This run uses the IHP SG13G2 PDK with a modified .lib file. The gates' delay, capacitance and power values were changed, so the results differ from those of the original IHP SG13G2. The other PDK files (.lef, .gds, wire RC) are unchanged.

==> src/rtl/adv_drc_pkg.sv <==
// Shared widths, dword-enable constants and FSM states for the completion packer.
package adv_drc_pkg;

  localparam int unsigned DW_W    = 32;
  localparam int unsigned BEAT_DW = 4;
  localparam int unsigned BEAT_W  = DW_W * BEAT_DW;
  localparam int unsigned RES_DW  = 3;
  localparam int unsigned RES_W   = DW_W * RES_DW;
  localparam int unsigned MRG_W   = DW_W * (RES_DW + BEAT_DW);
  localparam int unsigned CNT_W   = 3;

  localparam logic [BEAT_DW-1:0] DWEN_0 = 4'b0000;
  localparam logic [BEAT_DW-1:0] DWEN_1 = 4'b0001;
  localparam logic [BEAT_DW-1:0] DWEN_2 = 4'b0011;
  localparam logic [BEAT_DW-1:0] DWEN_3 = 4'b0111;
  localparam logic [BEAT_DW-1:0] DWEN_4 = 4'b1111;

  typedef enum logic {
    ST_RUN   = 1'b0,
    ST_FLUSH = 1'b1
  } state_t;

  // Thermometer dword enable for a dword count (counts above 4 saturate).
  function automatic logic [BEAT_DW-1:0] thermo(input logic [CNT_W-1:0] n);
    case (n)
      3'd0:    thermo = DWEN_0;
      3'd1:    thermo = DWEN_1;
      3'd2:    thermo = DWEN_2;
      3'd3:    thermo = DWEN_3;
      default: thermo = DWEN_4;
    endcase
  endfunction

endpackage

==> src/rtl/dw_thermo_check.sv <==
// Validates a dword-enable as a non-zero thermometer code from lane0 and
// returns its dword count (0 when illegal).
//   dwen    : dword enable of the incoming beat
//   legal_c : 1 for 0001/0011/0111/1111
//   cnt_c   : number of valid dwords, forced to 0 when illegal
module dw_thermo_check
  import adv_drc_pkg::*;
(
  input  logic [BEAT_DW-1:0] dwen,
  output logic               legal_c,
  output logic [CNT_W-1:0]   cnt_c
);

  always_comb begin
    legal_c = 1'b1;
    cnt_c   = 3'd0;
    case (dwen)
      DWEN_1:  cnt_c = 3'd1;
      DWEN_2:  cnt_c = 3'd2;
      DWEN_3:  cnt_c = 3'd3;
      DWEN_4:  cnt_c = 3'd4;
      default: legal_c = 1'b0;
    endcase
  end

endmodule

==> src/rtl/cpl_dword_packer.sv <==
// Packs variable-width completion beats into full 4-dword output beats,
// keeping up to 3 leftover dwords between beats and flushing on cpl_last.
//   i_clk, i_rst_n   : clock, synchronous active-low reset
//   cpl_*            : input completion beat (valid/ready handshake)
//   packer_*         : registered output beat strobe, no backpressure
//   err_dwen         : sticky flag for an accepted illegal dword enable
module cpl_dword_packer
  import adv_drc_pkg::*;
#(
  parameter int unsigned P_TAG_W = 8
) (
  input  logic               i_clk,
  input  logic               i_rst_n,
  input  logic [P_TAG_W-1:0] cpl_tag,
  input  logic [BEAT_W-1:0]  cpl_data,
  input  logic [BEAT_DW-1:0] cpl_dwen,
  input  logic               cpl_last,
  input  logic               cpl_req_done,
  input  logic               cpl_valid,
  output logic               cpl_ready,
  output logic [P_TAG_W-1:0] packer_tag,
  output logic [BEAT_W-1:0]  packer_dout,
  output logic [BEAT_DW-1:0] packer_dout_dwen,
  output logic               packer_valid,
  output logic               packer_done,
  output logic               err_dwen
);

  state_t               state_q, state_d;
  logic [RES_W-1:0]     res_q, res_d;
  logic [1:0]           res_cnt_q, res_cnt_d;
  logic [P_TAG_W-1:0]   res_tag_q, res_tag_d;
  logic                 pend_done_q, pend_done_d;
  logic                 ready_q, ready_d;
  logic                 valid_q, valid_d;
  logic                 done_q, done_d;
  logic [BEAT_W-1:0]    dout_q, dout_d;
  logic [BEAT_DW-1:0]   dwen_q, dwen_d;
  logic [P_TAG_W-1:0]   tag_q, tag_d;
  logic                 err_q, err_d;

  logic                 legal;
  logic [CNT_W-1:0]     new_cnt;
  logic [CNT_W-1:0]     total;
  logic                 accept;
  logic [BEAT_W-1:0]    lane_mask;
  logic [BEAT_W-1:0]    data_m;
  logic [MRG_W-1:0]     merged;

  dw_thermo_check u_check (
    .dwen    (cpl_dwen),
    .legal_c (legal),
    .cnt_c   (new_cnt)
  );

  // Zero invalid lanes so stale upper dwords never leak into the residual.
  always_comb begin
    lane_mask = '0;
    for (int i = 0; i < BEAT_DW; i++) begin
      lane_mask[i*DW_W +: DW_W] = {DW_W{cpl_dwen[i]}};
    end
  end

  assign accept = cpl_valid && ready_q;
  assign data_m = legal ? (cpl_data & lane_mask) : '0;
  assign merged = MRG_W'(res_q) | (MRG_W'(data_m) << {res_cnt_q, 5'b0});
  assign total  = CNT_W'(res_cnt_q) + new_cnt;

  // Next-state and registered-output logic.
  always_comb begin
    state_d     = state_q;
    res_d       = res_q;
    res_cnt_d   = res_cnt_q;
    res_tag_d   = res_tag_q;
    pend_done_d = pend_done_q;
    valid_d     = 1'b0;
    done_d      = 1'b0;
    dout_d      = dout_q;
    dwen_d      = dwen_q;
    tag_d       = tag_q;
    err_d       = err_q;

    case (state_q)
      ST_RUN: begin
        if (accept) begin
          tag_d     = cpl_tag;
          res_tag_d = cpl_tag;
          if (!legal) begin
            err_d = 1'b1;
          end
          if (total >= 3'd4) begin
            valid_d   = 1'b1;
            dout_d    = merged[BEAT_W-1:0];
            dwen_d    = DWEN_4;
            res_d     = merged[MRG_W-1:BEAT_W];
            res_cnt_d = 2'(total - 3'd4);
            if (cpl_last) begin
              if (total == 3'd4) begin
                done_d    = cpl_req_done;
                res_d     = '0;
                res_cnt_d = 2'd0;
              end else begin
                // Tail stays in the residual and is emitted from FLUSH.
                state_d     = ST_FLUSH;
                pend_done_d = cpl_req_done;
              end
            end
          end else if (cpl_last) begin
            valid_d   = (total != 3'd0);
            dout_d    = merged[BEAT_W-1:0];
            dwen_d    = thermo(total);
            done_d    = cpl_req_done;
            res_d     = '0;
            res_cnt_d = 2'd0;
          end else begin
            res_d     = merged[RES_W-1:0];
            res_cnt_d = 2'(total);
          end
        end
      end
      ST_FLUSH: begin
        valid_d     = 1'b1;
        dout_d      = BEAT_W'(res_q);
        dwen_d      = thermo({1'b0, res_cnt_q});
        done_d      = pend_done_q;
        tag_d       = res_tag_q;
        res_d       = '0;
        res_cnt_d   = 2'd0;
        pend_done_d = 1'b0;
        state_d     = ST_RUN;
      end
      default: state_d = ST_RUN;
    endcase

    ready_d = (state_d == ST_RUN);
  end

  // State and output registers.
  always_ff @(posedge i_clk) begin
    if (!i_rst_n) begin
      state_q     <= ST_RUN;
      res_q       <= '0;
      res_cnt_q   <= 2'd0;
      res_tag_q   <= '0;
      pend_done_q <= 1'b0;
      ready_q     <= 1'b0;
      valid_q     <= 1'b0;
      done_q      <= 1'b0;
      dout_q      <= '0;
      dwen_q      <= '0;
      tag_q       <= '0;
      err_q       <= 1'b0;
    end else begin
      state_q     <= state_d;
      res_q       <= res_d;
      res_cnt_q   <= res_cnt_d;
      res_tag_q   <= res_tag_d;
      pend_done_q <= pend_done_d;
      ready_q     <= ready_d;
      valid_q     <= valid_d;
      done_q      <= done_d;
      dout_q      <= dout_d;
      dwen_q      <= dwen_d;
      tag_q       <= tag_d;
      err_q       <= err_d;
    end
  end

  assign cpl_ready        = ready_q;
  assign packer_tag       = tag_q;
  assign packer_dout      = dout_q;
  assign packer_dout_dwen = dwen_q;
  assign packer_valid     = valid_q;
  assign packer_done      = done_q;
  assign err_dwen         = err_q;

endmodule

==> config.mk <==
export PLATFORM = ihp-sg13g2
export DESIGN_NAME = cpl_dword_packer
export DESIGN_NICKNAME = d
export VERILOG_FILES = /design/src/rtl/adv_drc_pkg.sv /design/src/rtl/dw_thermo_check.sv /design/src/rtl/cpl_dword_packer.sv
export SDC_FILE = /design/constraint.sdc
export NUM_CORES = 1
export LEC_CHECK = 0
export BUFFER_PORTS_ARGS = -buffer_cell sg13g2_buf_4
export CORE_MARGIN = 25
export CORE_UTILIZATION = 60
export DETAILED_ROUTE_END_ITERATION = 8
export LIB_FILES = /design/modified/sg13g2_stdcell_typ_1p20V_25C.lib
export PLACE_DENSITY_LB_ADDON = 0.12
export SYNTH_ARGS = -nofsm -noshare
export SYNTH_HDL_FRONTEND = slang
export SYNTH_SLANG_ARGS = --single-unit
==> constraint.sdc <==
create_clock -name i_clk -period 3 [get_ports i_clk]
set_clock_uncertainty 0.1 [all_clocks]
set_input_delay 0.75 -clock i_clk [delete_from_list [all_inputs] [get_ports i_clk]]
set_output_delay 0.75 -clock i_clk [all_outputs]
set_load 0.05 [all_outputs]
==> ihp-sg13g2_excerpts/config.mk <==
# From ihp-sg13g2/config.mk (excerpt)
# The design's config.mk overrides what is set with ?=.
export DONT_USE_CELLS += \
sg13g2_lgcp_1 \
sg13g2_sighold \
sg13g2_slgcp_1 \
sg13g2_dfrbp_2
export IO_PLACER_V ?= Metal2
export IO_PLACER_H ?= Metal3
export CORE_MARGIN ?= 17.5
export PLACE_DENSITY ?= 0.65
export MIN_ROUTING_LAYER    ?= Metal2
export MAX_ROUTING_LAYER    ?= Metal5
==> ihp-sg13g2_excerpts/tech.lef <==
# From ihp-sg13g2/lef/sg13g2_tech.lef (excerpt)
LAYER Metal2
  TYPE ROUTING ;
  DIRECTION VERTICAL ;
  PITCH 0.48 ;
  WIDTH 0.20 ;
END Metal2
LAYER Metal3
  TYPE ROUTING ;
  DIRECTION HORIZONTAL ;
  PITCH 0.42 ;
  WIDTH 0.20 ;
END Metal3
LAYER Metal4
  TYPE ROUTING ;
  DIRECTION VERTICAL ;
  PITCH 0.48 ;
  WIDTH 0.20 ;
END Metal4
LAYER Metal5
  TYPE ROUTING ;
  DIRECTION HORIZONTAL ;
  PITCH 0.42 ;
  WIDTH 0.20 ;
END Metal5
# From ihp-sg13g2/lef/sg13g2_stdcell.lef (excerpt)
SITE CoreSite
  CLASS CORE ;
  SIZE 0.48 BY 3.78 ;
END CoreSite
==> ihp-sg13g2_excerpts/setRC.tcl <==
# From ihp-sg13g2/setRC.tcl (excerpt)
# Resistance in kohm and capacitance in pF, per um of wire. Final timing uses extracted values instead.
set_layer_rc -layer Metal2 -resistance 2.53519E-03 -capacitance 1.69121E-04
set_layer_rc -layer Metal3 -resistance 1.54329E-03 -capacitance 1.82832E-04
set_layer_rc -layer Metal4 -resistance 6.31424E-04 -capacitance 1.66454E-04
set_layer_rc -layer Metal5 -resistance 6.84051E-04 -capacitance 8.57431E-05
set_wire_rc -signal -resistance 2.07259E-03 -capacitance 1.73072E-04
set_wire_rc -clock -resistance 2.48603E-03 -capacitance 1.44812E-04
==> ihp-sg13g2_excerpts/modified/cells.lib <==
/* Modified .lib (not the original IHP SG13G2 values) */
/* An excerpt, not the whole library; the values are the modified ones that the flow read. It holds,
   for a selection of cell families, the type with the most total area after synthesis of run 1.
   Some cells of the worst setup path after layout of run 1 are included. Some of that path's arcs
   have their delay table, with only the index points near the path's slews and loads. Where several
   tables fit an arc's edges, the slowest sets its delay; tables that set no delay on this path are
   left out. The other tables are samples, cut to their first index points. Everything else is left
   out. */
/* /design/modified/sg13g2_stdcell_typ_1p20V_25C.lib (modified) */
library (sg13g2_stdcell_typ_1p20V_25C) {
  delay_model : table_lookup;
  capacitive_load_unit (1,pf);
  leakage_power_unit : "1pW";
  time_unit : "1ns";
  voltage_unit : "1V";
  input_threshold_pct_fall : 50;
  input_threshold_pct_rise : 50;
  nom_voltage : 1.2;
  output_threshold_pct_fall : 50;
  output_threshold_pct_rise : 50;
  slew_lower_threshold_pct_fall : 20;
  slew_lower_threshold_pct_rise : 20;
  slew_upper_threshold_pct_fall : 80;
  slew_upper_threshold_pct_rise : 80;
  power_lut_template (POWER_7x7ds1) {
    variable_1 : input_transition_time;
    variable_2 : total_output_net_capacitance;
  }
  lu_table_template (TIMING_DELAY_7x7ds1) {
    variable_1 : input_net_transition;
    variable_2 : total_output_net_capacitance;
  }
  power_lut_template (passive_POWER_7x1ds1) {
    variable_1 : input_transition_time;
  }
  cell (sg13g2_a21oi_1) {
    area : 9.072;
    cell_leakage_power : 153.399;
    pin (Y) {
      direction : "output";
      function : "!((A1*A2)+B1)";
      max_capacitance : 0.3;
      timing () {
        related_pin : "A2";
        timing_sense : negative_unate;
        timing_type : combinational;
        cell_rise (TIMING_DELAY_7x7ds1) {
          index_1 ("0.0186, 0.0966, 0.174");
          index_2 ("0.001, 0.0234, 0.039");
          values ( \
            "0.042308, 0.143567, 0.213134", \
            "0.0640059, 0.16912, 0.238796", \
            "0.0771047, 0.190557, 0.260903" \
          );
        }
      }
      internal_power () {
        related_pin : "B1";
        rise_power (POWER_7x7ds1) {
          index_1 ("0.0186, 0.0966");
          index_2 ("0.001, 0.0234, 0.039");
          values ( \
            "0.00189611, 0.00227442, 0.00223953", \
            "0.00184585, 0.00206401, 0.00210462" \
          );
        }
      }
    }
    pin (A1) {
      direction : "input";
      capacitance : 0.00403865;
      rise_capacitance : 0.00400113;
      fall_capacitance : 0.00407617;
    }
    pin (A2) {
      direction : "input";
      capacitance : 0.00408632;
      rise_capacitance : 0.0041484;
      fall_capacitance : 0.00402423;
    }
    pin (B1) {
      direction : "input";
      capacitance : 0.00385691;
      rise_capacitance : 0.00395139;
      fall_capacitance : 0.00376244;
    }
  }
  cell (sg13g2_a22oi_1) {
    area : 10.8486;
    pin (Y) {
      direction : "output";
      function : "!((A1*A2)+(B1*B2))";
      max_capacitance : 0.3;
      timing () {
        related_pin : "A2";
        timing_sense : negative_unate;
        timing_type : combinational;
        when : "(A1 * B1)";
        cell_fall (TIMING_DELAY_7x7ds1) {
          index_1 ("0.0186, 0.0966, 0.174");
          index_2 ("0.001, 0.0234");
          values ( \
            "0.0372544, 0.110381", \
            "0.0604997, 0.139127", \
            "0.0763141, 0.164275" \
          );
        }
      }
    }
    pin (A1) {
      direction : "input";
      capacitance : 0.00415884;
      rise_capacitance : 0.00412796;
      fall_capacitance : 0.00418971;
    }
    pin (A2) {
      direction : "input";
      capacitance : 0.00414822;
      rise_capacitance : 0.00421706;
      fall_capacitance : 0.0040794;
    }
    pin (B1) {
      direction : "input";
      capacitance : 0.00407075;
      rise_capacitance : 0.00425457;
      fall_capacitance : 0.00388694;
    }
    pin (B2) {
      direction : "input";
      capacitance : 0.00404062;
      rise_capacitance : 0.00412558;
      fall_capacitance : 0.00395568;
    }
  }
  cell (sg13g2_and2_1) {
    area : 9.072;
    cell_leakage_power : 121.097;
    pin (X) {
      direction : "output";
      function : "(A*B)";
      max_capacitance : 0.3;
      timing () {
        related_pin : "A";
        timing_sense : positive_unate;
        timing_type : combinational;
        cell_rise (TIMING_DELAY_7x7ds1) {
          index_1 ("0.0186, 0.0966, 0.174");
          index_2 ("0.001, 0.0234");
          values ( \
            "0.0556899, 0.113469", \
            "0.0827292, 0.141326", \
            "0.100473, 0.159764" \
          );
        }
      }
    }
    pin (A) {
      direction : "input";
      capacitance : 0.00272054;
      rise_capacitance : 0.00272248;
      fall_capacitance : 0.00271859;
    }
    pin (B) {
      direction : "input";
      capacitance : 0.00271365;
      rise_capacitance : 0.00277077;
      fall_capacitance : 0.00265653;
    }
  }
  cell (sg13g2_buf_1) {
    area : 7.2576;
    cell_leakage_power : 113.627;
    pin (X) {
      direction : "output";
      function : "A";
      max_capacitance : 0.3;
      timing () {
        related_pin : "A";
        timing_sense : positive_unate;
        timing_type : combinational;
        cell_rise (TIMING_DELAY_7x7ds1) {
          index_1 ("0.0186, 0.0966");
          index_2 ("0.001, 0.0234, 0.039");
          values ( \
            "0.0467188, 0.108396, 0.149358", \
            "0.0779958, 0.140274, 0.181302" \
          );
        }
      }
    }
    pin (A) {
      direction : "input";
      capacitance : 0.00224076;
      rise_capacitance : 0.0022698;
      fall_capacitance : 0.00221171;
    }
  }
  cell (sg13g2_buf_4) {
    area : 14.5152;
    pin (X) {
      direction : "output";
      function : "A";
      max_capacitance : 1.2;
      timing () {
        related_pin : "A";
        timing_sense : positive_unate;
        timing_type : combinational;
        cell_rise (TIMING_DELAY_7x7ds1) {
          index_1 ("0.0186, 0.0966, 0.174, 0.3294, 0.6408, 1.263, 2.5074");
          index_2 ("0.001, 0.0936");
          values ( \
            "0.0666109, 0.137684", \
            "0.105808, 0.177993", \
            "0.133545, 0.208054", \
            "0.174855, 0.254408", \
            "0.235374, 0.323", \
            "0.322976, 0.425565", \
            "0.447604, 0.572717" \
          );
        }
      }
    }
    pin (A) {
      direction : "input";
      capacitance : 0.00366513;
      rise_capacitance : 0.00382061;
      fall_capacitance : 0.00350966;
    }
  }
  cell (sg13g2_dfrbpq_1) {
    area : 48.9888;
    cell_leakage_power : 541.147;
    pin (Q) {
      direction : "output";
      function : "IQ";
      max_capacitance : 0.3;
      timing () {
        related_pin : "CLK";
        timing_sense : non_unate;
        timing_type : rising_edge;
        cell_rise (TIMING_DELAY_7x7ds1) {
          index_1 ("0.0186, 0.0966");
          index_2 ("0.001, 0.0234");
          values ( \
            "0.117234, 0.166167", \
            "0.145412, 0.194776" \
          );
        }
      }
    }
    pin (CLK) {
      direction : "input";
      capacitance : 0.00310204;
      rise_capacitance : 0.00332567;
      fall_capacitance : 0.00284114;
      internal_power () {
        rise_power (passive_POWER_7x1ds1) {
          index_1 ("0.0186, 0.0966, 0.174");
          values ( \
            "0.0113782, 0.0109803, 0.0110075" \
          );
        }
      }
    }
    pin (D) {
      direction : "input";
      capacitance : 0.00158997;
      rise_capacitance : 0.00157867;
      fall_capacitance : 0.00160129;
    }
    pin (RESET_B) {
      direction : "input";
      capacitance : 0.00569706;
      rise_capacitance : 0.00570818;
      fall_capacitance : 0.00568779;
    }
    ff (IQ,IQN) {
      clear : "RESET_B'";
      clocked_on : "CLK";
      next_state : "D";
    }
  }
  cell (sg13g2_inv_1) {
    area : 5.4432;
    cell_leakage_power : 59.853;
    pin (Y) {
      direction : "output";
      function : "!(A)";
      max_capacitance : 0.3;
      timing () {
        related_pin : "A";
        timing_sense : negative_unate;
        timing_type : combinational;
        cell_rise (TIMING_DELAY_7x7ds1) {
          index_1 ("0.0186, 0.0966");
          index_2 ("0.001, 0.0234, 0.039");
          values ( \
            "0.0146009, 0.0602768, 0.0909773", \
            "0.0282817, 0.0904391, 0.122363" \
          );
        }
      }
    }
    pin (A) {
      direction : "input";
      capacitance : 0.00266673;
      rise_capacitance : 0.00271486;
      fall_capacitance : 0.00261861;
    }
  }
  cell (sg13g2_mux2_1) {
    area : 18.144;
    cell_leakage_power : 256.193;
    pin (X) {
      direction : "output";
      function : "(!S*A0)+(S*A1)";
      max_capacitance : 0.3;
      timing () {
        related_pin : "A0";
        timing_sense : positive_unate;
        timing_type : combinational;
        cell_rise (TIMING_DELAY_7x7ds1) {
          index_1 ("0.0186, 0.0966, 0.174");
          index_2 ("0.001, 0.0234, 0.039");
          values ( \
            "0.0715415, 0.135491, 0.175688", \
            "0.103701, 0.167952, 0.208236", \
            "0.125585, 0.190644, 0.231058" \
          );
        }
      }
    }
    pin (A0) {
      direction : "input";
      capacitance : 0.0035591;
      rise_capacitance : 0.00361345;
      fall_capacitance : 0.00350474;
    }
    pin (A1) {
      direction : "input";
      capacitance : 0.0036923;
      rise_capacitance : 0.00374643;
      fall_capacitance : 0.00363817;
    }
    pin (S) {
      direction : "input";
      capacitance : 0.0064644;
      rise_capacitance : 0.00652364;
      fall_capacitance : 0.00640516;
    }
  }
  cell (sg13g2_nand2_1) {
    area : 7.2576;
    cell_leakage_power : 69.8712;
    pin (Y) {
      direction : "output";
      function : "!(A*B)";
      max_capacitance : 0.3;
      timing () {
        related_pin : "A";
        timing_sense : negative_unate;
        timing_type : combinational;
        cell_rise (TIMING_DELAY_7x7ds1) {
          index_1 ("0.0186, 0.0966");
          index_2 ("0.001, 0.0234, 0.039");
          values ( \
            "0.0193103, 0.0738313, 0.110582", \
            "0.0371498, 0.110086, 0.148147" \
          );
        }
      }
    }
    pin (A) {
      direction : "input";
      capacitance : 0.00291479;
      rise_capacitance : 0.00295692;
      fall_capacitance : 0.00287266;
    }
    pin (B) {
      direction : "input";
      capacitance : 0.0030079;
      rise_capacitance : 0.00312699;
      fall_capacitance : 0.0028888;
    }
  }
  cell (sg13g2_nor2_1) {
    area : 7.2576;
    cell_leakage_power : 67.168;
    pin (Y) {
      direction : "output";
      function : "!(A+B)";
      max_capacitance : 0.3;
    }
    pin (A) {
      direction : "input";
      capacitance : 0.00392248;
      rise_capacitance : 0.00388571;
      fall_capacitance : 0.00395924;
    }
    pin (B) {
      direction : "input";
      capacitance : 0.00376559;
      rise_capacitance : 0.00386067;
      fall_capacitance : 0.00367049;
    }
  }
  cell (sg13g2_nor2b_2) {
    area : 12.7008;
    pin (Y) {
      direction : "output";
      function : "!(A+!B_N)";
      max_capacitance : 0.6;
      timing () {
        related_pin : "A";
        timing_sense : negative_unate;
        timing_type : combinational;
        cell_fall (TIMING_DELAY_7x7ds1) {
          index_1 ("0.0186, 0.0966, 0.174");
          index_2 ("0.001, 0.0468");
          values ( \
            "0.0198517, 0.0754498", \
            "0.0389025, 0.121188", \
            "0.0489271, 0.155583" \
          );
        }
      }
    }
    pin (A) {
      direction : "input";
      capacitance : 0.00731643;
      rise_capacitance : 0.00751809;
      fall_capacitance : 0.00711478;
    }
    pin (B_N) {
      direction : "input";
      capacitance : 0.00345781;
      rise_capacitance : 0.00351528;
      fall_capacitance : 0.00340034;
    }
  }
  cell (sg13g2_o21ai_1) {
    area : 9.072;
    cell_leakage_power : 92.4472;
    pin (Y) {
      direction : "output";
      function : "!((A1+A2)*B1)";
      max_capacitance : 0.3;
      timing () {
        related_pin : "A2";
        timing_sense : negative_unate;
        timing_type : combinational;
        cell_fall (TIMING_DELAY_7x7ds1) {
          index_1 ("0.0966, 0.174");
          index_2 ("0.001, 0.0234");
          values ( \
            "0.0575604, 0.155242", \
            "0.0692496, 0.18184" \
          );
        }
      }
      internal_power () {
        related_pin : "B1";
        rise_power (POWER_7x7ds1) {
          index_1 ("0.0186, 0.0966");
          index_2 ("0.001, 0.0234, 0.039");
          values ( \
            "0.00113925, 0.00148473, 0.0014796", \
            "0.00103608, 0.00132595, 0.00135217" \
          );
        }
      }
    }
    pin (A1) {
      direction : "input";
      capacitance : 0.00461902;
      rise_capacitance : 0.00474593;
      fall_capacitance : 0.00449212;
    }
    pin (A2) {
      direction : "input";
      capacitance : 0.00457662;
      rise_capacitance : 0.00483273;
      fall_capacitance : 0.00432051;
    }
    pin (B1) {
      direction : "input";
      capacitance : 0.00439719;
      rise_capacitance : 0.00452048;
      fall_capacitance : 0.00427391;
    }
  }
  cell (sg13g2_or2_1) {
    area : 9.072;
    cell_leakage_power : 88.4691;
    pin (X) {
      direction : "output";
      function : "(A+B)";
      max_capacitance : 0.3;
      timing () {
        related_pin : "A";
        timing_sense : positive_unate;
        timing_type : combinational;
        cell_rise (TIMING_DELAY_7x7ds1) {
          index_1 ("0.0186, 0.0966");
          index_2 ("0.001, 0.0234, 0.039");
          values ( \
            "0.0400204, 0.0868621, 0.1177", \
            "0.0664066, 0.11362, 0.144495" \
          );
        }
      }
    }
    pin (A) {
      direction : "input";
      capacitance : 0.00350563;
      rise_capacitance : 0.00349221;
      fall_capacitance : 0.00351903;
    }
    pin (B) {
      direction : "input";
      capacitance : 0.00326191;
      rise_capacitance : 0.00333552;
      fall_capacitance : 0.00318828;
    }
  }
  cell (sg13g2_tiehi) {
    area : 7.2576;
    cell_leakage_power : 41.8076;
    pin (L_HI) {
      direction : "output";
      function : "1";
    }
  }
  cell (sg13g2_xnor2_1) {
    area : 14.5152;
    cell_leakage_power : 142.18;
    pin (Y) {
      direction : "output";
      function : "!(A^B)";
      max_capacitance : 0.3;
      timing () {
        related_pin : "A";
        timing_sense : non_unate;
        timing_type : combinational;
        cell_rise (TIMING_DELAY_7x7ds1) {
          index_1 ("0.0186, 0.0966, 0.174");
          index_2 ("0.001, 0.0234");
          values ( \
            "0.0533082, 0.182687", \
            "0.080299, 0.214211", \
            "0.0970663, 0.24144" \
          );
        }
      }
    }
    pin (A) {
      direction : "input";
      capacitance : 0.00562179;
      rise_capacitance : 0.00565498;
      fall_capacitance : 0.0055886;
    }
    pin (B) {
      direction : "input";
      capacitance : 0.00508831;
      rise_capacitance : 0.00510961;
      fall_capacitance : 0.00506701;
    }
  }
}
The following results are with the modified .lib, not the original.
# Cells and area after synthesis of run 1, for the excerpt's cell types
# synth_cells_by_type
cell_type,n,area_um2
dfrbpq_1,252,12345.2
o21ai_1,318,2884.9
a21oi_1,198,1796.3
nor2_1,175,1270.1
a22oi_1,98,1063.2
nand2_1,102,740.3
buf_1,92,667.7
buf_4,25,362.9
and2_1,37,335.7
mux2_1,18,326.6
or2_1,33,299.4
inv_1,39,212.3
nor2b_2,2,25.4
xnor2_1,1,14.5
tiehi,1,7.3
other types (22),347,3984.4
all cells,1738,26335.9

# Cell delays on the worst setup path of the routed design of run 1
# Loads are pin plus wire capacitance. Wire resistance can move a delay away from a plain table lookup.
# layout_launch
path_kind,input to register
port_arrival_ns,0.7500
# layout_path_arcs
cell_type,pins,edge_in_out,input_wire_delay_ns,in_slew_ns,fanout,load_cap_pF,arc_delay_ns
buf_4,A -> X,rise -> rise,0.0002,0.0004,8,0.0444,0.0903
buf_1,A -> X,rise -> rise,0.0006,0.0549,6,0.0298,0.1400
nor2b_2,A -> Y,rise -> fall,0.0003,0.1197,4,0.0378,0.1129
nor4_2,D -> Y,fall -> rise,0.0008,0.0901,8,0.0815,0.5627
buf_4,A -> X,rise -> rise,0.0016,0.7080,8,0.0526,0.2942
a22oi_1,A2 -> Y,rise -> fall,0.0004,0.0832,3,0.0135,0.0999
nor2_1,B -> Y,fall -> rise,0.0001,0.0930,1,0.0087,0.1057
o21ai_1,A2 -> Y,rise -> fall,0.0001,0.0970,1,0.0113,0.1027
a21oi_1,A2 -> Y,fall -> rise,0.0002,0.0893,1,0.0071,0.0904
# layout_capture
arrival_ns,2.3529
t_required_ns,3.0795
setup_slack_ns,0.7267

The following results are with the modified .lib, not the original.
==> metrics.md, run 1 <==
| Metric | Value |
|---|---|
| Count of different cell masters after synthesis | `37` |
| Hold slack | `125 ps` |
| Final Util | `0.784` |
| Register bit count reported by yosys | `252` |
| Final WS setup | `727 ps` |
| Crit path max fanout | `8` |
| Req. time, crit path | `3080 ps` |
| Psw | `2.05 mW` |
| Initial Util | `0.607` |
| Critical path buffers and inverters | `3` |
| Ys flop type | `dfrbpq_1` |
| Pins Over Slew Limit | `0` |
| Gate Count Post-Synth | `1738` |
| Unrepaired setup endpoints after global routing | `false` |
| CP dominant cell by count | `buf_4` |
| Pin count of the biggest net entering global routing | `9` |
| Pre-antenna DRT Iters | `5` |
| Fillers | `1891` |
| Core area | `43400 µm²` |
| Min Tclk post-route | `2270 ps` |
| Die Y | `260 µm` |
| Nets@finish | `2522` |
| GPL Wtd Cong | `0.557` |
| Crit start category | `primary input` |
| Crit path max-delay family | `simple AND/OR/NAND/NOR gates` |
| Layout area overhead | `29.2%` |
| Hold Crit Class | `register to register` |
| Total Routing Usage GR | `0.144` |
| Clock transition at the registers of the reported paths | `20 ps` |
| Total number of vias | `16100` |
| Metal2 wire length | `36700 µm` |
| First-pass GRT wire length | `114000 µm` |
| CTS H-Tree Depth | `3` |
| Synthesis Warnings | `1` |
| P_int | `7.20 mW` |
| I/O pin total | `289` |
| Port Buffers | `288` |
| Critical path cell sequence | `buf_4, buf_1, nor2b_2, nor4_2, buf_4, a22oi_1, nor2_1, o21ai_1, a21oi_1` |
| Leak | `725 nW` |
| Die area | `67400 µm²` |
| Fmax | `440 MHz` |
| Setup TNS | `0 ps` |
| Max-cap violations | `0` |
| Post_cts resized | `0` |
| Worst slew pin tran | `724 ps` |
| Most frequent cells in the layout | `o21ai_1, buf_4, dfrbpq_1, tiehi, a21oi_1` |
| Core Rows | `55` |
| Critical path class | `primary input to register` |
| DRC violations left | `0` |
| CP max-delay cell | `nor4_2` |
| Metal4 routed WL | `7620 µm` |
| Clock latency on the worst-skew pair | `280 ps` |
| Share of layout cells above drive strength 1 | `0.159` |
| Fin. Hold Viols | `0` |
| Comb pwr share | `0.146` |
| Fin area | `34000 µm²` |
| Cell Area, Placed | `32400 µm²` |
| CTS Hold Bufs | `0` |
| CTS tree | `built` |
| Place WS | `510 ps` |
| Grt ovf | `0` |
| Ant. Diodes | `0` |
| Root buffer cell | `buf_8` |
| Vias/cell | `6.76` |
| PD cells | `272 nW/µm²` |
| Metal3 routed WL | `32000 µm` |
| Flop pwr share | `0.535` |
| Initial antenna violation count | `0` |
| Avg WL per Cell | `32.3 µm` |
| Clock power frac | `0.319` |
| Clock sinks | `252` |
| Commonest non-fill, non-tap cell in the layout | `o21ai_1` |
| Clock buffer depth | `3` |
| Post-Syn Area per Cell | `15.2 µm²` |
| Final Cycle Share | `0.758` |
| HPWL after DPL | `61400 µm` |
| Critical Path Max Stage Delay | `560 ps` |
| Outcome | `finished clean` |
| Maximum vdd drop | `4.89 mV` |
| 1st-iter DRT viols | `1570` |
| Number of setup buffers added after CTS | `0` |
| Well tap count | `0` |
| Sw frac | `0.222` |
| Die width | `260 µm` |
| Setup violations, final | `0` |
| Inserted Clock Buffers | `41` |
| Mapped Area | `26300 µm²` |
| CP Capture Type | `register` |
| Number of routed nets with antenna violations | `0` |
| Worst slew margin | `0.711` |
| Sequential area share after synthesis | `0.469` |
| Max-fanout violation count | `0` |
| WP data arrival | `2350 ps` |
| Overall routed net length | `76700 µm` |
| Vias in the first global route | `15300` |
==> cells in the mapped netlist, types with 32 or more instances <==
| library cell | n | area (µm²) |
|---|---|---|
| a21o_1 | 32 | 406 |
| a21oi_1 | 198 | 1800 |
| a221oi_1 | 65 | 943 |
| a22oi_1 | 98 | 1060 |
| and2_1 | 37 | 336 |
| buf_1 | 92 | 668 |
| buf_2 | 35 | 318 |
| dfrbpq_1 | 252 | 12300 |
| inv_1 | 39 | 212 |
| nand2_1 | 102 | 740 |
| nand2b_1 | 34 | 308 |
| nand3_1 | 53 | 481 |
| nor2_1 | 175 | 1270 |
| nor3_1 | 71 | 644 |
| o21ai_1 | 318 | 2880 |
| or2_1 | 33 | 299 |
==> routing by layer <==
layer / part of all wire / GRT usage
Metal5: 0.0049 / 0.00182
Metal4: 0.099 / 0.0115
Metal3: 0.42 / 0.213
Metal2: 0.48 / 0.368
==> final cells by class <==
type	count	area, µm²	share of cell area
Tie cell	252	1830	0.0537
Multi-Input combinational cell	1278	12000	0.354
Timing Repair Buffer	512	5920	0.174
Clock buffer	41	1660	0.0489
Sequential cell	252	12300	0.363
Inverter	40	220	0.00645
Clock inverter	1	10.9	0.000320
==> path summary, 6_finish.rpt <==
path	from	endpoint	slack [ps]	cells after the start
worst max-delay path	cpl_dwen[2]	res_q[56]$_SDFFE_PN0P_	730	9
worst min-delay path	packer_dout[125]$_SDFFE_PN0P_	packer_dout[125]$_SDFFE_PN0P_	120	2
worst max register to register	res_cnt_q[0]$_SDFFE_PN0P_	packer_dout[122]$_SDFFE_PN0P_	1050	7
worst min register to register	packer_dout[125]$_SDFFE_PN0P_	packer_dout[125]$_SDFFE_PN0P_	120	2
==> stage by stage <==
step / cells / total power, mW
after floorplan: 1989 / 5.78
after global placement: 2334 / 6.25
after global routing: 2376 / 9.45
after detailed placement: 2334 / 6.29
final: 2376 / 9.25
after CTS: 2376 / 9.20
==> flip-flops by register name (all words and copies together), names as in the netlist, 2 cells and up <==
signal and flops:
res_q 96, packer_dout_dwen 4, res_cnt_q 2, packer_tag 8, packer_dout 128, res_tag_q 8
==> power by group through the flow <==
stage	registers (mW)	logic, mW	clock network (mW)
2_1_floorplan	5.06	0.716	0
3_3_place_gp	4.97	1.28	0
3_5_place_dp	4.98	1.31	0
4_1_cts	4.94	1.32	2.94
5_1_grt	4.95	1.44	3.06
6_report	4.95	1.35	2.95
==> logic make-up (layout without fill, tap and decap cells) <==
group,count (synthesis),in the layout,share of synthesized area
XOR/XNOR,1,1,0.000551
flip-flops,252,252,0.469
AND/OR/NAND/NOR,546,546,0.174
AO/OA/AOI/OAI,713,713,0.270
other,1,252,0.000276
buffers and inverters,207,594,0.0738
multiplexers,18,18,0.0124
==> worst reg2reg max path, stage delays in order, from the launching register on <==
cell and delay [ps]:
dfrbpq_1 210, buf_1 200, nand2_1 110, nor2_1 540, buf_1 320, a22oi_1 140, mux2_1 130, o21ai_1 80
No activity file was read; power rests on OpenSTA's default activity.
==> run 2: changes to the inputs <==
Settings changed: CORE_UTILIZATION 60 to 57.
Clock period 3 ns to 2.1 ns, I/O delays scaled along.
The following results are with the modified .lib, not the original.
==> run 2 against run 1 <==
  * Routed wire length rose by 0.63%
  * Final cell count rose by 1.7%
  * Flip-flop and latch count did not move
  * Hold slack got worse by 1.9 ps
  * First-iteration DRC count rose by 9.2%
  * Sequential power rose by 43%
  * Via count fell by 1.0%
  * Non-clock buffer count rose by 40
  * Setup slack got worse by 420 ps
==> metrics.md, run 2 (same netlist as run 1, synthesis figures left out) <==
| Metric | Value |
|---|---|
| Outcome | `finished clean` |
| Hold Crit Class | `register to register` |
| Ant. Diodes | `0 (unchanged)` |
| Max-fanout violation count | `0 (unchanged)` |
| CP dominant cell by count | `o21ai_1` |
| Core area | `45300 µm² (+4.4%)` |
| Metal2 wire length | `36900 µm (+0.52%)` |
| Initial antenna violation count | `0 (unchanged)` |
| Critical Path Max Stage Delay | `280 ps (-280 ps)` |
| I/O pin total | `289 (unchanged)` |
| Cell Area, Placed | `32800 µm² (+1.4%)` |
| DRC violations left | `0 (unchanged)` |
| Uppermost layer routed | `Metal5` |
| Fin. Hold Viols | `0 (unchanged)` |
| Worst slew margin | `0.852 (+0.141)` |
| Fmax | `556 MHz` |
| Min Tclk post-route | `1800 ps` |
| Hold depth | `2 (unchanged)` |
| Maximum vdd drop | `7.46 mV (+53%)` |
| Metal4 routed WL | `6980 µm (-8.3%)` |
| Pins Over Slew Limit | `0 (unchanged)` |
| Avg WL per Cell | `31.9 µm (-1.0%)` |
| Clock sinks | `252 (unchanged)` |
| Pin count of the biggest net entering global routing | `9 (unchanged)` |
| Req. time, crit path | `2170 ps (-910 ps)` |
| Pre-antenna DRT Iters | `5 (unchanged)` |
| Layout area overhead | `30.9%` |
| Grt ovf | `0 (unchanged)` |
| Worst slew pin tran | `370 ps (-354 ps)` |
| Leak | `793 nW (+9.4%)` |
| Commonest non-fill, non-tap cell in the layout | `o21ai_1` |
| Clock latency on the worst-skew pair | `280 ps (about the same)` |
| CP Capture Type | `register` |
| CTS H-Tree Depth | `3 (unchanged)` |
| First-pass GRT wire length | `113000 µm (-0.45%)` |
| Nets@finish | `2562 (+1.6%)` |
| HPWL after DPL | `62300 µm (+1.5%)` |
| 1st-iter DRT viols | `1714 (+9.2%)` |
| WP data arrival | `1870 ps (-480 ps)` |
| Die area | `70200 µm² (+4.2%)` |
| GPL Wtd Cong | `0.575 (+3.3%)` |
| Fillers | `2050 (+8.4%)` |
| Metal3 routed WL | `33000 µm (+3.2%)` |
| Core Rows | `56 (+1.8%)` |
| Max reg flops | `128 (unchanged)` |
| Crit start category | `register` |
| Clock buffer depth | `3 (unchanged)` |
| Post_cts resized | `0 (unchanged)` |
| Vias/cell | `6.58 (-2.7%)` |
| Setup violations, final | `0 (unchanged)` |
| Final Cycle Share | `0.856` |
| Max-cap violations | `0 (unchanged)` |
| Critical path class | `register to register` |
| Total Routing Usage GR | `0.141 (-0.00323)` |
| Overall routed net length | `77200 µm (+0.63%)` |
| CP max-delay cell | `nor3_2` |
| Inserted Clock Buffers | `41 (unchanged)` |
| R2R cell count | `9 (+2)` |
| Clock transition at the registers of the reported paths | `30 ps (about the same)` |
| Share of layout cells above drive strength 1 | `0.167 (+0.00813)` |
| Number of routed nets with antenna violations | `0 (unchanged)` |
| Well tap count | `0 (unchanged)` |
| Vias in the first global route | `15000 (-1.8%)` |
| Root buffer cell | `buf_8` |
| Port Buffers | `288 (unchanged)` |
| Die Y | `265 µm (+2.1%)` |
| CTS Hold Bufs | `0 (unchanged)` |
| Crit path max fanout | `8 (unchanged)` |
| PD cells | `384 nW/µm² (+41%)` |
| CTS tree | `built` |
| Fin area | `34500 µm² (+1.3%)` |
| Most frequent cells in the layout | `o21ai_1, buf_4, dfrbpq_1, tiehi, buf_1` |
| Unrepaired setup endpoints after global routing | `false` |
| Number of setup buffers added after CTS | `0 (unchanged)` |
| Die width | `265 µm (+2.1%)` |
| Setup TNS | `0 ps (unchanged)` |
| Total number of vias | `15900 (-1.0%)` |
| Critical path cell sequence | `buf_1, nand2b_1, nor3_2, buf_8, buf_2, a221oi_1, o21ai_1, o21ai_1, o21ai_1` |
| Initial Util | `0.581 (-0.0255)` |
run 2: cell types whose count changed in the layout (fill, tap and decap cells not counted):
| cell | delta |
|---|---|
| buf_1 | +14 |
| buf_8 | +8 |
| buf_2 | +20 |
| buf_4 | -2 |
run 2: where the power goes:
part / switching [mW] / internal, mW
registers: 0.114 / 6.95
clock network: 1.49 / 2.74
logic: 1.34 / 0.622
run 2: worst max-delay path, delay by kind of cell, from the launching register on:
family          cells  cell delay (ps)
flops               1              190
buf+inv             3              510
compound gates      4              390
simple gates        2              500
run 2: metrics by stage:
stage          std cells  power [mW]  hold slack (ps)  worst slack, ps  utilization
5_1_grt             2416        13.6              136              203        0.761
2_1_floorplan       1989        8.26              126              517            -
6_report            2416        13.3              123              302        0.761
3_3_place_gp        2374        8.99              117              122        0.724
4_1_cts             2416        13.2              125              354        0.761
3_5_place_dp        2374        9.02              120             96.3        0.724
run 2: worst paths after layout:
path / start / to / slack, ps
worst min register to register: packer_dout[115]$_SDFFE_PN0P_ / packer_dout[115]$_SDFFE_PN0P_ / 120
worst min-delay path: packer_dout[115]$_SDFFE_PN0P_ / packer_dout[115]$_SDFFE_PN0P_ / 120
worst max register to register: res_cnt_q[0]$_SDFFE_PN0P_ / packer_dout[82]$_SDFFE_PN0P_ / 300
worst max-delay path: res_cnt_q[0]$_SDFFE_PN0P_ / packer_dout[82]$_SDFFE_PN0P_ / 300
run 2: metal layers:
metal | up-vias | track usage
Metal1 | 7540 | -
Metal2 | 7228 | 0.363
Metal3 | 1077 | 0.211
Metal4 | 48 | 0.00633
Metal5 | - | 0
run 2: layout make-up:
cell class                      instances  area, µm²  share of cell area
Timing Repair Buffer                  552       6360               0.184
Tie cell                              252       1830              0.0531
Sequential cell                       252      12300               0.358
Inverter                               40        220             0.00637
Clock inverter                          1       10.9            0.000316
Clock buffer                           41       1660              0.0483
Multi-Input combinational cell       1278      12000               0.349
==> run 3: changes to the inputs <==
Settings changed: PLACE_DENSITY from default to 0.88, PLACE_DENSITY_LB_ADDON 0.12 to default.
The following results are with the modified .lib, not the original.
==> run 3 against run 2 <==
  * Setup slack worse by 150 ps
  * Flip-flop and latch count unchanged
  * Utilization down 0.23 points
  * Largest power group unchanged
  * Final cell count down 0.21%
==> metrics.md, run 3 (same netlist as run 1, synthesis figures left out) <==
| Metric | Value |
|---|---|
| Outcome | `finished clean` |
| Root buffer cell | `buf_8` |
| Clock transition at the registers of the reported paths | `30 ps (about the same)` |
| Grt ovf | `0 (unchanged)` |
| Nets@finish | `2557 (-0.20%)` |
| First-pass GRT wire length | `118000 µm (+4.2%)` |
| CTS tree | `built` |
| Setup violations, final | `0 (unchanged)` |
| I/O pin total | `289 (unchanged)` |
| Clock sinks | `252 (unchanged)` |
| Initial antenna violation count | `0 (unchanged)` |
| Reg2reg start | `res_cnt_q[1]$_SDFFE_PN0P_` |
| Port Buffers | `288 (unchanged)` |
| Core area | `45300 µm² (unchanged)` |
| Hold depth | `2 (unchanged)` |
| Critical path buffers and inverters | `2 (-1)` |
| Req. time, crit path | `2170 ps (about the same)` |
| Fin. Hold Viols | `0 (unchanged)` |
| Pre-antenna DRT Iters | `5 (unchanged)` |
| Fin area | `34400 µm² (-0.30%)` |
| Min Tclk post-route | `1950 ps (+149 ps)` |
| CP Capture Type | `register` |
| Hold Crit Endpoint | `packer_dout[121]$_SDFFE_PN0P_` |
| CTS Hold Bufs | `0 (unchanged)` |
| Worst slew margin | `0.819 (-0.0331)` |
| Worst slew pin tran | `453 ps (+83.0 ps)` |
| Setup TNS | `0 ps (unchanged)` |
| CP dominant cell by count | `o21ai_1` |
| Hold_sp | `packer_dout[121]$_SDFFE_PN0P_` |
| Critical path cell sequence | `buf_1, nand2b_1, nor3_2, buf_1, a221oi_1, o21ai_1, o21ai_1, o21ai_1` |
| Total number of vias | `16300 (+2.3%)` |
| R2R cell count | `8 (-1)` |
| Leak | `807 nW (+1.8%)` |
| Fmax | `514 MHz (-7.6%)` |
| GPL Wtd Cong | `0.583 (+1.3%)` |
| Critical path class | `register to register` |
| Max reg flops | `128 (unchanged)` |
| Initial Util | `0.581 (unchanged)` |
| WP data arrival | `2020 ps (+150 ps)` |
| CTS H-Tree Depth | `3 (unchanged)` |
| Final Util | `0.758 (-0.00228)` |
| Commonest non-fill, non-tap cell in the layout | `o21ai_1` |
| Hold slack | `127 ps (+4.47 ps)` |
| 1st-iter DRT viols | `1880 (+9.7%)` |
| Max-fanout violation count | `0 (unchanged)` |
| Die Y | `265 µm (unchanged)` |
| R2R Setup Slk | `150 ps (-150 ps)` |
| HPWL after DPL | `65000 µm (+4.3%)` |
| Crit start category | `register` |
| Unrepaired setup endpoints after global routing | `false` |
| Post_cts resized | `0 (unchanged)` |
| Die width | `265 µm (unchanged)` |
| Clock buffer depth | `3 (unchanged)` |
| Core Rows | `56 (unchanged)` |
| Max-cap violations | `0 (unchanged)` |
| CP max-delay cell | `nor3_2` |
| Overall routed net length | `80900 µm (+4.8%)` |
| Number of routed nets with antenna violations | `0 (unchanged)` |
| Maximum vdd drop | `15.3 mV (+110%)` |
| Die area | `70200 µm² (unchanged)` |
| Reg2reg end | `packer_dout[84]$_SDFFE_PN0P_` |
| Hold Crit Class | `register to register` |
| PD cells | `386 nW/µm² (+0.51%)` |
| Ant. Diodes | `0 (unchanged)` |
| Final Cycle Share | `0.927 (+0.0709)` |
| Number of setup buffers added after CTS | `0 (unchanged)` |
| DRC violations left | `0 (unchanged)` |
| Pins Over Slew Limit | `0 (unchanged)` |
| Crit path max-delay family | `simple AND/OR/NAND/NOR gates` |
| Most frequent cells in the layout | `o21ai_1, buf_4, dfrbpq_1, tiehi, buf_1` |
| Clock latency on the worst-skew pair | `280 ps (about the same)` |
| Total Routing Usage GR | `0.148 (+0.00659)` |
| Vias in the first global route | `15500 (+3.3%)` |
| Well tap count | `0 (unchanged)` |
| Avg WL per Cell | `33.6 µm (+5.0%)` |
| Layout area overhead | `30.5%` |
| Cell Area, Placed | `32700 µm² (-0.32%)` |
| Vias/cell | `6.74 (+2.5%)` |
| Inserted Clock Buffers | `41 (unchanged)` |
| Share of layout cells above drive strength 1 | `0.163 (-0.00422)` |
| Pin count of the biggest net entering global routing | `9 (unchanged)` |
| Critical Path Max Stage Delay | `360 ps (+80 ps)` |
| Crit path max fanout | `8 (unchanged)` |
==> run 3: cell types whose count changed in the layout (fill, tap and decap cells not counted), sizes merged <==
| cell | change |
|---|---|
| buf | -5 |
==> run 3: worst max path at each step <==
stage,slack [ps],endpoint,depth (start not counted),from
after floorplan,520,res_q[49]$_SDFFE_PN0P_,8,cpl_dwen[3]
after global placement,130,packer_dout[104]$_SDFFE_PN0P_,10,cpl_dwen[3]
after detailed placement,70,packer_dout[124]$_SDFFE_PN0P_,8,cpl_dwen[3]
after CTS,230,packer_dout[87]$_SDFFE_PN0P_,8,res_cnt_q[1]$_SDFFE_PN0P_
after global routing,100,packer_dout[84]$_SDFFE_PN0P_,8,res_cnt_q[1]$_SDFFE_PN0P_
final,150,packer_dout[84]$_SDFFE_PN0P_,8,res_cnt_q[1]$_SDFFE_PN0P_
==> run 3: metrics by stage <==
stage / total power [mW] / setup WS [ps] / instances
3_3_place_gp: 8.98 / 133 / 2369
4_1_cts: 13.2 / 230 / 2411
2_1_floorplan: 8.26 / 517 / 1989
3_5_place_dp: 9.03 / 67.2 / 2369
6_report: 13.3 / 153 / 2411
5_1_grt: 13.6 / 103 / 2411
==> run 3: layout make-up <==
| class | count | area (µm²) |
|---|---|---|
| Inverter | 40 | 220 |
| Timing Repair Buffer | 547 | 6260 |
| Fill cell | 1958 | 10900 |
| Tie cell | 252 | 1830 |
| Clock buffer | 41 | 1660 |
| Clock inverter | 1 | 10.9 |
| Multi-Input combinational cell | 1278 | 12000 |
| Sequential cell | 252 | 12300 |
==> run 3: routing by layer <==
| layer | global-route usage | part of all wire | routed length [µm] | vias to the layer above |
|---|---|---|---|---|
| Metal1 | - | - | - | 7519 |
| Metal4 | 0.0151 | 0.090 | 7260 | 67 |
| Metal3 | 0.236 | 0.45 | 36400 | 1163 |
| Metal2 | 0.352 | 0.46 | 36900 | 7505 |
| Metal5 | 0.000793 | 0.0052 | 418 | - |
==> run 3: worst min-delay path, stage by stage (launching register included) <==
cell	delay [ps]
dfrbpq_1	130
nand2_1	30
o21ai_1	30
==> run 3: power breakdown <==
part / internal [mW] / switching, mW
registers: 6.95 / 0.114
logic: 0.618 / 1.37
clock network: 2.74 / 1.49
